$ cat src/rtl/fifo_uart_tx.sv
// Pulls one byte at a time from an upstream FIFO and serialises it as a UART frame.
// RD_EN is issued one cycle after the IDLE decision, and tx is registered. The line stalls in IDLE while tx_en=0 or the FIFO is empty.
module fifo_uart_tx #(
    parameter int f_WIDTH      = 8,
    parameter int CLKS_PER_BIT = 16,
    parameter int PARITY_EN    = 0,
    parameter int STOP_BITS    = 1
) (
    input  logic               clk,
    input  logic               asyn_rst,
    input  logic [f_WIDTH-1:0] f_out,
    input  logic               f_empty,
    output logic               RD_EN,
    input  logic               tx_en,
    output logic               tx,
    output logic               tx_busy,
    output logic [15:0]        frame_cnt
);

    localparam int STOP_CLKS = CLKS_PER_BIT * STOP_BITS;
    localparam int CNT_W     = $clog2(STOP_CLKS);
    localparam int IDX_W     = (f_WIDTH > 1) ? $clog2(f_WIDTH) : 1;

    localparam logic [CNT_W-1:0] BIT_LAST  = CNT_W'(CLKS_PER_BIT - 1);
    localparam logic [CNT_W-1:0] STOP_LAST = CNT_W'(STOP_CLKS - 1);
    localparam logic [IDX_W-1:0] IDX_LAST  = IDX_W'(f_WIDTH - 1);

    typedef enum logic [2:0] {
        IDLE, FETCH, LOAD, START, DATA, PARITY, STOP
    } state_t;

    state_t             state_q, state_d;
    logic [CNT_W-1:0]   cnt_q, cnt_d;
    logic [IDX_W-1:0]   idx_q, idx_d;
    logic [f_WIDTH-1:0] shift_q, shift_d;
    logic               par_q, par_d;
    logic               tx_q, tx_d;
    logic               rd_en_q, rd_en_d;
    logic [15:0]        frame_cnt_q, frame_cnt_d;

    always_comb begin
        state_d     = state_q;
        cnt_d       = cnt_q + 1'b1;
        idx_d       = idx_q;
        shift_d     = shift_q;
        par_d       = par_q;
        frame_cnt_d = frame_cnt_q;

        case (state_q)
            IDLE: begin
                cnt_d = '0;
                if (tx_en && !f_empty) state_d = FETCH;
            end
            FETCH: begin
                cnt_d   = '0;
                state_d = LOAD;
            end
            LOAD: begin
                // f_out is valid here because RD_EN was high during FETCH
                cnt_d   = '0;
                shift_d = f_out;
                par_d   = ^f_out;
                state_d = START;
            end
            START: begin
                if (cnt_q == BIT_LAST) begin
                    cnt_d   = '0;
                    idx_d   = '0;
                    state_d = DATA;
                end
            end
            DATA: begin
                if (cnt_q == BIT_LAST) begin
                    cnt_d = '0;
                    if (idx_q == IDX_LAST) begin
                        idx_d   = '0;
                        state_d = (PARITY_EN != 0) ? PARITY : STOP;
                    end else begin
                        idx_d   = idx_q + 1'b1;
                        shift_d = shift_q >> 1;
                    end
                end
            end
            PARITY: begin
                if (cnt_q == BIT_LAST) begin
                    cnt_d   = '0;
                    state_d = STOP;
                end
            end
            STOP: begin
                if (cnt_q == STOP_LAST) begin
                    cnt_d       = '0;
                    state_d     = IDLE;
                    frame_cnt_d = frame_cnt_q + 16'd1;
                end
            end
            default: begin
                cnt_d   = '0;
                state_d = IDLE;
            end
        endcase

        // Outputs are decoded from next-state values so the registered copies line up with state_q
        rd_en_d = (state_d == FETCH);
        case (state_d)
            START:   tx_d = 1'b0;
            DATA:    tx_d = shift_d[0];
            PARITY:  tx_d = par_d;
            default: tx_d = 1'b1;
        endcase
    end

    always_ff @(posedge clk or negedge asyn_rst) begin
        if (!asyn_rst) begin
            state_q     <= IDLE;
            cnt_q       <= '0;
            idx_q       <= '0;
            shift_q     <= '0;
            par_q       <= 1'b0;
            tx_q        <= 1'b1;
            rd_en_q     <= 1'b0;
            frame_cnt_q <= '0;
        end else begin
            state_q     <= state_d;
            cnt_q       <= cnt_d;
            idx_q       <= idx_d;
            shift_q     <= shift_d;
            par_q       <= par_d;
            tx_q        <= tx_d;
            rd_en_q     <= rd_en_d;
            frame_cnt_q <= frame_cnt_d;
        end
    end

    assign RD_EN     = rd_en_q;
    assign tx        = tx_q;
    assign tx_busy   = (state_q != IDLE);
    assign frame_cnt = frame_cnt_q;

endmodule

$ cat config.mk
export PLATFORM = asap7
export DESIGN_NAME = fifo_uart_tx
export DESIGN_NICKNAME = d
export VERILOG_FILES = /design/src/rtl/fifo_uart_tx.sv
export SDC_FILE = /design/constraint.sdc
export NUM_CORES = 1
export LEC_CHECK = 0
export ABC_AREA = 1
export BUFFER_PORTS_ARGS = -buffer_cell BUFx2_ASAP7_75t_R
export CAP_MARGIN = 20
export CELL_PAD_IN_SITES_DETAIL_PLACEMENT = 1
export CELL_PAD_IN_SITES_GLOBAL_PLACEMENT = 1
export CORE_MARGIN = 0.5
export CORE_UTILIZATION = 50
export CORNER = TC
export CTS_CLUSTER_DIAMETER = 40
export DETAILED_ROUTE_END_ITERATION = 12
export GPL_TIMING_DRIVEN = 0
export HOLD_SLACK_MARGIN = 5.0
export PLACE_DENSITY = 0.94
export SLEW_MARGIN = 20
export SYNTH_ARGS = -nofsm -noshare
export SYNTH_HDL_FRONTEND = slang
export SYNTH_SLANG_ARGS = --single-unit
$ cat constraint.sdc
# times in ps, capacitances in fF
create_clock -name clk -period 515 [get_ports clk]
set_input_delay 51.5 -clock clk [delete_from_list [all_inputs] [get_ports clk]]
set_output_delay 51.5 -clock clk [all_outputs]
set_load 0.5 [all_outputs]
# Yosys cells after proc, flatten, opt, wreduce, memory -nomap -nowiden

Index checks and enable logic that the tools add are counted.

Logic and storage cells: 56
Memories: 0
Bits in latches: 0
Bits in writable memories: 0
Flip-flop bits (word level): 37
Bits of input ports: 12
Memory bits (read-only): 0

Div/mod/pow operators: 0
Multiplexer cells: 18
Eq/ne operators: 15
Reduce and logical (&&, ||, !) cells: 11
Add/sub/neg operators: 3
Shift-type cells: 0
Order comparisons: 0
Multipliers: 0
Bitwise gates (word level): 0

Operators with widths:

| kind                                                 | count |
|---|---|
| 2-to-1 mux 3 bit                                     | 9 |
| case mux 3 bit (7 select lines)                      | 1 |
| equality test 3 bit (second input constant)          | 6 |
| adder 16 x 1 -> 16 bit (second input constant)       | 1 |
| 2-to-1 mux 8 bit                                     | 2 |
| case mux 8 bit (2 select lines)                      | 1 |
| equality test 3 x 2 -> 1 bit (second input constant) | 3 |
| 2-to-1 mux 4 bit                                     | 2 |
| XOR reduction 8 bit                                  | 1 |
| equality test 3 x 1 -> 1 bit (second input constant) | 2 |
| inequality test 2 bit (second input constant)        | 3 |
| case mux 3 bit (2 select lines)                      | 1 |
| AND reduction 3 bit                                  | 2 |
| adder 4 x 1 -> 4 bit (second input constant)         | 1 |
| equality test 4 bit (second input constant)          | 1 |
| nonzero test 2 bit                                   | 2 |
| OR reduction 4 bit                                   | 1 |
| adder 3 x 1 -> 3 bit (second input constant)         | 1 |
| logical NOT 3 bit                                    | 1 |
| case mux 1 bit (3 select lines)                      | 1 |
| nonzero test 3 bit                                   | 1 |
| AND reduction 2 bit                                  | 1 |
| logical AND 1 bit                                    | 1 |
| logical NOT 1 bit                                    | 1 |
| 2-to-1 mux 1 bit                                     | 1 |

# Longest topological paths before layout

Depth after elaboration: 6
Gate-level depth with buffers: 9

# Least setup slack after synthesis

Ideal clock, no wire load.

Kind: reg2reg
Start point: register state_q[0]
End point: register frame_cnt_q[14], in the netlist frame_cnt[14]
Stages on the path, launching flop included: 8
Path slack: 240.1 ps
Buffers on the path: 0
Setup time: 22.8 ps
Period minus slack after synthesis: 274.9 ps
Arrival: 252.1 ps
Path through: DFFASRHQNx1 > INVx3 > OR3x2 > NOR2x2 > NAND2x2 > NOR2x2 > AND3x2 > XOR2x1

Cells in the longest elaborated chain, start to end: 2

Ends and longest elaborated chain:

| item                          | line | RTL |
|---|---|---|
| from (decl)                   | 32   | `state_t state_q, state_d;` |
| from (signal assigned)        | 124  | `state_q <= state_d;` |
| equality test 3 bit           | 49   | `case (state_q)` |
| AND reduction 2 bit (no line) | -    |  |
| to (signal assigned)          | 131  | `frame_cnt_q <= frame_cnt_d;` |
| to (decl)                     | 39   | `logic [15:0] frame_cnt_q, frame_cnt_d;` |

Every way passes these cells.
A chain may end at the register's enable or synchronous reset.

# Final worst setup path

Start point: register state_q[0]
End point: register frame_cnt_q[13], in the netlist frame_cnt[13]

The elaborated chain is that of the path after synthesis.

==> results_tabular.tex <==
\begin{tabular}{lr}
\hline
Metric & Value \\
\hline
\multicolumn{2}{l}{\textbf{Logic synthesis}} \\
\quad Netlist Area Pre-Place & approximately 30 um\^{}2 \\
\quad Distinct cell type count after synthesis & 32 \\
\quad Sequential share of the synthesized area & 0.468 \\
\quad Total number of yosys warnings & 1 \\
\quad FF+latch count, synth & 37 \\
\quad Average footprint of a synthesized cell & 0.148 um\^{}2 \\
\quad Cells after Synth & 202 \\
\multicolumn{2}{l}{\textbf{STA}} \\
\quad Final-layout setup total negative slack & 0 ps \\
\quad Share of the cycle needed by the critical path after routing & 0.575 \\
\quad Number of slew-limit violations in the final report & 0 \\
\quad Unrepaired setup endpoints after global routing & false \\
\quad Hold Violations, Final & 0 \\
\quad Post-route minimum period & 296 ps \\
\quad Fmax achieved & between 3 and 4 GHz \\
\quad Worst rel slew slack & 0.477 \\
\quad Worst-margin pin slew & 167 ps \\
\quad Final number of setup-violating endpoints & 0 \\
\quad Maximum clock skew at final layout & 5.30 ps \\
\multicolumn{2}{l}{\textbf{Drt}} \\
\quad Number of routed nets with antenna violations & 0 \\
\quad Routed vias & 1855 \\
\quad Top Metal Used & M5 \\
\quad M3 wire length & 268 um \\
\quad DR WL/cell & 1.48 um \\
\quad Routed length on M4 & 30 um \\
\quad Wire length on M2 & 180 um \\
\quad Detailed-router iteration count before antenna repair & 4 \\
\quad Wire length reported by the detailed router & 490 um \\
\quad Number of remaining DRC errors & 0 \\
\quad Number of violations reported at the end of detailed-routing iteration 0 & 43 \\
\quad Via density per instance & 5.59 \\
\multicolumn{2}{l}{\textbf{Power}} \\
\quad Power density cells & 3340 nW/um\^{}2 \\
\quad Worst supply voltage drop on vdd & 1.03 mV \\
\quad Leakage Power & $\sim$27 nW \\
\multicolumn{2}{l}{\textbf{Cells and area}} \\
\quad Commonest non-fill, non-tap cells in the layout & DFFASRHQNx1\_ASAP7\_75t\_R (37), TIEHIx1\_ASAP7\_75t\_R (37), INVx1\_ASAP7\_75t\_R (36), BUFx2\_ASAP7\_75t\_R (36), NOR2x1\_ASAP7\_75t\_R (21) \\
\quad Final-stage net count & around 290 \\
\quad Share of final-layout standard cells stronger than drive strength 1 & 0.293 \\
\quad Core Util, Final & 0.621 \\
\quad Area of all placed cells without fillers & 36.0 um\^{}2 \\
\quad Layout-stage area growth over the synthesis result & 20.3\% \\
\quad ANT cells & 0 \\
\multicolumn{2}{l}{\textbf{Clock tree}} \\
\quad TritonCTS clock tree & built \\
\quad Clock sink count & 37 \\
\quad CTS H-tree lvls & 2 \\
\quad CTS hold repair buffers & 0 \\
\quad Setup Buffers After CTS & 0 \\
\quad Post-CTS resize count & 0 \\
\quad CTS root buf & BUFx2\_ASAP7\_75t\_R \\
\quad Clk buf depth & 2 \\
\quad Number of buffers created by CTS & 5 \\
\quad CTS clk-pin slew, worst paths & about 35 ps \\
\quad Clock Latency Late Sink & 53 ps \\
\multicolumn{2}{l}{\textbf{Placement}} \\
\quad Final estimated routing congestion in global placement & approximately 0.54 \\
\quad Area post-placement & between 30 and 40 um\^{}2 \\
\quad Number of port buffers & 30 \\
\quad Detailed-placement wirelength estimate & 390 um \\
\multicolumn{2}{l}{\textbf{Die}} \\
\quad Number of cell rows & 28 \\
\quad Die Y-Extent & slightly below 9 um \\
\quad Initial Util & 0.517 \\
\quad Std-Cell Core Area & 58.0 um\^{}2 \\
\quad Full die area & around 76 um\^{}2 \\
\quad Number of top-level pins & 31 \\
\quad Die W & approximately 8.7 um \\
\multicolumn{2}{l}{\textbf{Setup path}} \\
\quad Source of the worst register-to-register timing path & state\_q[0]\$\_DFF\_PN0\_ \\
\quad Worst Reg2Reg Path Length in Cells & 8 \\
\quad Critical R2R Capture & frame\_cnt[13]\$\_DFFE\_PN0P\_ \\
\quad Critical Path Source Type & flip-flop \\
\quad CP Data Arrival Time & 331 ps \\
\quad R2R setup slack & about 220 ps \\
\quad Maximum fanout count along the critical path & 7 \\
\quad Capturing element type of the critical path & flip-flop \\
\quad Critical Path RT & 549 ps \\
\quad WS Path Type & reg2reg \\
\multicolumn{2}{l}{\textbf{Hold path}} \\
\quad Hold-critical path depth & 2 \\
\quad Worst Hold Endpoint & shift\_q[7]\$\_DFFE\_PN0P\_ \\
\quad Worst min-delay path class & in2reg \\
\quad Origin of the worst min-delay path & f\_out[7] \\
\multicolumn{2}{l}{\textbf{Global route}} \\
\quad Largest net degree at the start of global routing & 38 \\
\quad Vias in the first global route & 1915 \\
\quad Wire length of the first global-routing pass & approximately 860 um \\
\quad Overall track demand over capacity in global routing & 0.0877 \\
\quad Global route overflow & 0 \\
\multicolumn{2}{l}{\textbf{Status}} \\
\quad Run status & finished, final reports clean \\
\multicolumn{2}{l}{\textbf{Job}} \\
\quad Max-Cap Viols & 0 \\
\hline
\end{tabular}
-- worst max path at each step --
stage                           endpoint                  from  slack, ps
6_report       frame_cnt[13]$_DFFE_PN0P_  state_q[0]$_DFF_PN0_        219
5_1_grt        frame_cnt[13]$_DFFE_PN0P_  state_q[0]$_DFF_PN0_        210
4_1_cts        frame_cnt[14]$_DFFE_PN0P_  state_q[0]$_DFF_PN0_        219
3_5_place_dp   frame_cnt[13]$_DFFE_PN0P_  state_q[0]$_DFF_PN0_        222
3_3_place_gp   frame_cnt[14]$_DFFE_PN0P_  state_q[0]$_DFF_PN0_        227
2_1_floorplan  frame_cnt[14]$_DFFE_PN0P_  state_q[0]$_DFF_PN0_        240
-- synth_stat cells --
master,instances,share of area
DFFASRHQNx1_ASAP7_75t_R,37,0.47
INVx1_ASAP7_75t_R,36,0.053
NOR2x1_ASAP7_75t_R,21,0.061
NAND2x1_ASAP7_75t_R,18,0.053
XOR2x2_ASAP7_75t_R,13,0.070
AOI21x1_ASAP7_75t_R,9,0.035
AND3x1_ASAP7_75t_R,8,0.023
AND2x2_ASAP7_75t_R,7,0.020
AO221x1_ASAP7_75t_R,7,0.034
OR3x1_ASAP7_75t_R,6,0.018
AO21x1_ASAP7_75t_R,4,0.012
INVx2_ASAP7_75t_R,4,0.0078
OAI21x1_ASAP7_75t_R,4,0.016
NAND2x2_ASAP7_75t_R,3,0.015
NAND3x1_ASAP7_75t_R,3,0.016
NOR2x2_ASAP7_75t_R,3,0.015
INVx3_ASAP7_75t_R,2,0.0049
OA21x2_ASAP7_75t_R,2,0.0068
XOR2x1_ASAP7_75t_R,2,0.012
AND3x2_ASAP7_75t_R,1,0.0034
AND3x4_ASAP7_75t_R,1,0.0068
AND5x2_ASAP7_75t_R,1,0.0097
AO22x1_ASAP7_75t_R,1,0.0044
AOI22x1_ASAP7_75t_R,1,0.0049
BUFx6f_ASAP7_75t_R,1,0.0049
NOR3x1_ASAP7_75t_R,1,0.0054
OA211x2_ASAP7_75t_R,1,0.0039
OA22x2_ASAP7_75t_R,1,0.0049
OR2x2_ASAP7_75t_R,1,0.0029
OR3x2_ASAP7_75t_R,1,0.0034
TIEHIx1_ASAP7_75t_R,1,0.0015
XNOR2x2_ASAP7_75t_R,1,0.0054
-- state kept, by name, summed over array words and instances, names as in the netlist --
name,flops
idx_q,3
cnt_q,4
state_q,3
RD_EN,1
shift_q,8
frame_cnt,16
par_q,1
tx,1
-- per-stage QoR --
step           hold slack [ps]  total power [mW]  cells  setup WS [ps]
2_1_floorplan             24.8            0.0707    238            240
3_3_place_gp              56.5            0.0747    324            227
5_1_grt                   13.8             0.124    332            210
4_1_cts                   16.6             0.121    332            219
6_report                  17.6             0.120    332            219
3_5_place_dp              57.0            0.0750    324            222
-- layer usage --
layer,track usage,vias up
M5,0.0202,0
M2,0.189,1012
M3,0.191,89
M7,0,-
M4,0.0264,16
M1,-,738
M6,0,0
-- power breakdown --
| part | internal [mW] | total (mW) | switching [mW] | leakage (nW) |
|---|---|---|---|---|
| clock network | 0.0191 | 0.0473 | 0.0282 | 0.725 |
| registers | 0.0580 | 0.0589 | 0.000912 | 6.01 |
| logic | 0.00661 | 0.0143 | 0.00762 | 19.8 |
| total | 0.0837 | 0.120 | 0.0367 | 26.5 |
-- cells by family after synthesis --
| family | synth area share |
|---|---|
| AO/OA/AOI/OAI | 0.121 |
| XOR/XNOR | 0.0867 |
| buffers and inverters | 0.0701 |
| flip-flops | 0.468 |
| other | 0.00146 |
| AND/OR/NAND/NOR | 0.252 |
-- final cells by class --
cell class	instances	area, um^2
Timing Repair Buffer	30	2.19
Tie cell	37	1.62
Inverter	42	1.95
Clock buffer	7	0.612
Multi-Input combinational cell	121	13.8
Clock inverter	1	0.0729
Buffer	1	0.146
Tap cell	56	1.63
Sequential cell	37	14.0
Fill cell	435	21.9
-- critical path, stage by stage, from the launching register on --
cell	delay, ps
DFFASRHQNx1_ASAP7_75t_R	96
INVx3_ASAP7_75t_R	16
OR3x2_ASAP7_75t_R	43
NOR2x2_ASAP7_75t_R	26
NAND2x2_ASAP7_75t_R	18
NOR2x2_ASAP7_75t_R	17
INVx2_ASAP7_75t_R	10
OR3x1_ASAP7_75t_R	32
AOI21x1_ASAP7_75t_R	15
No activity file was read; power rests on OpenSTA's default activity.
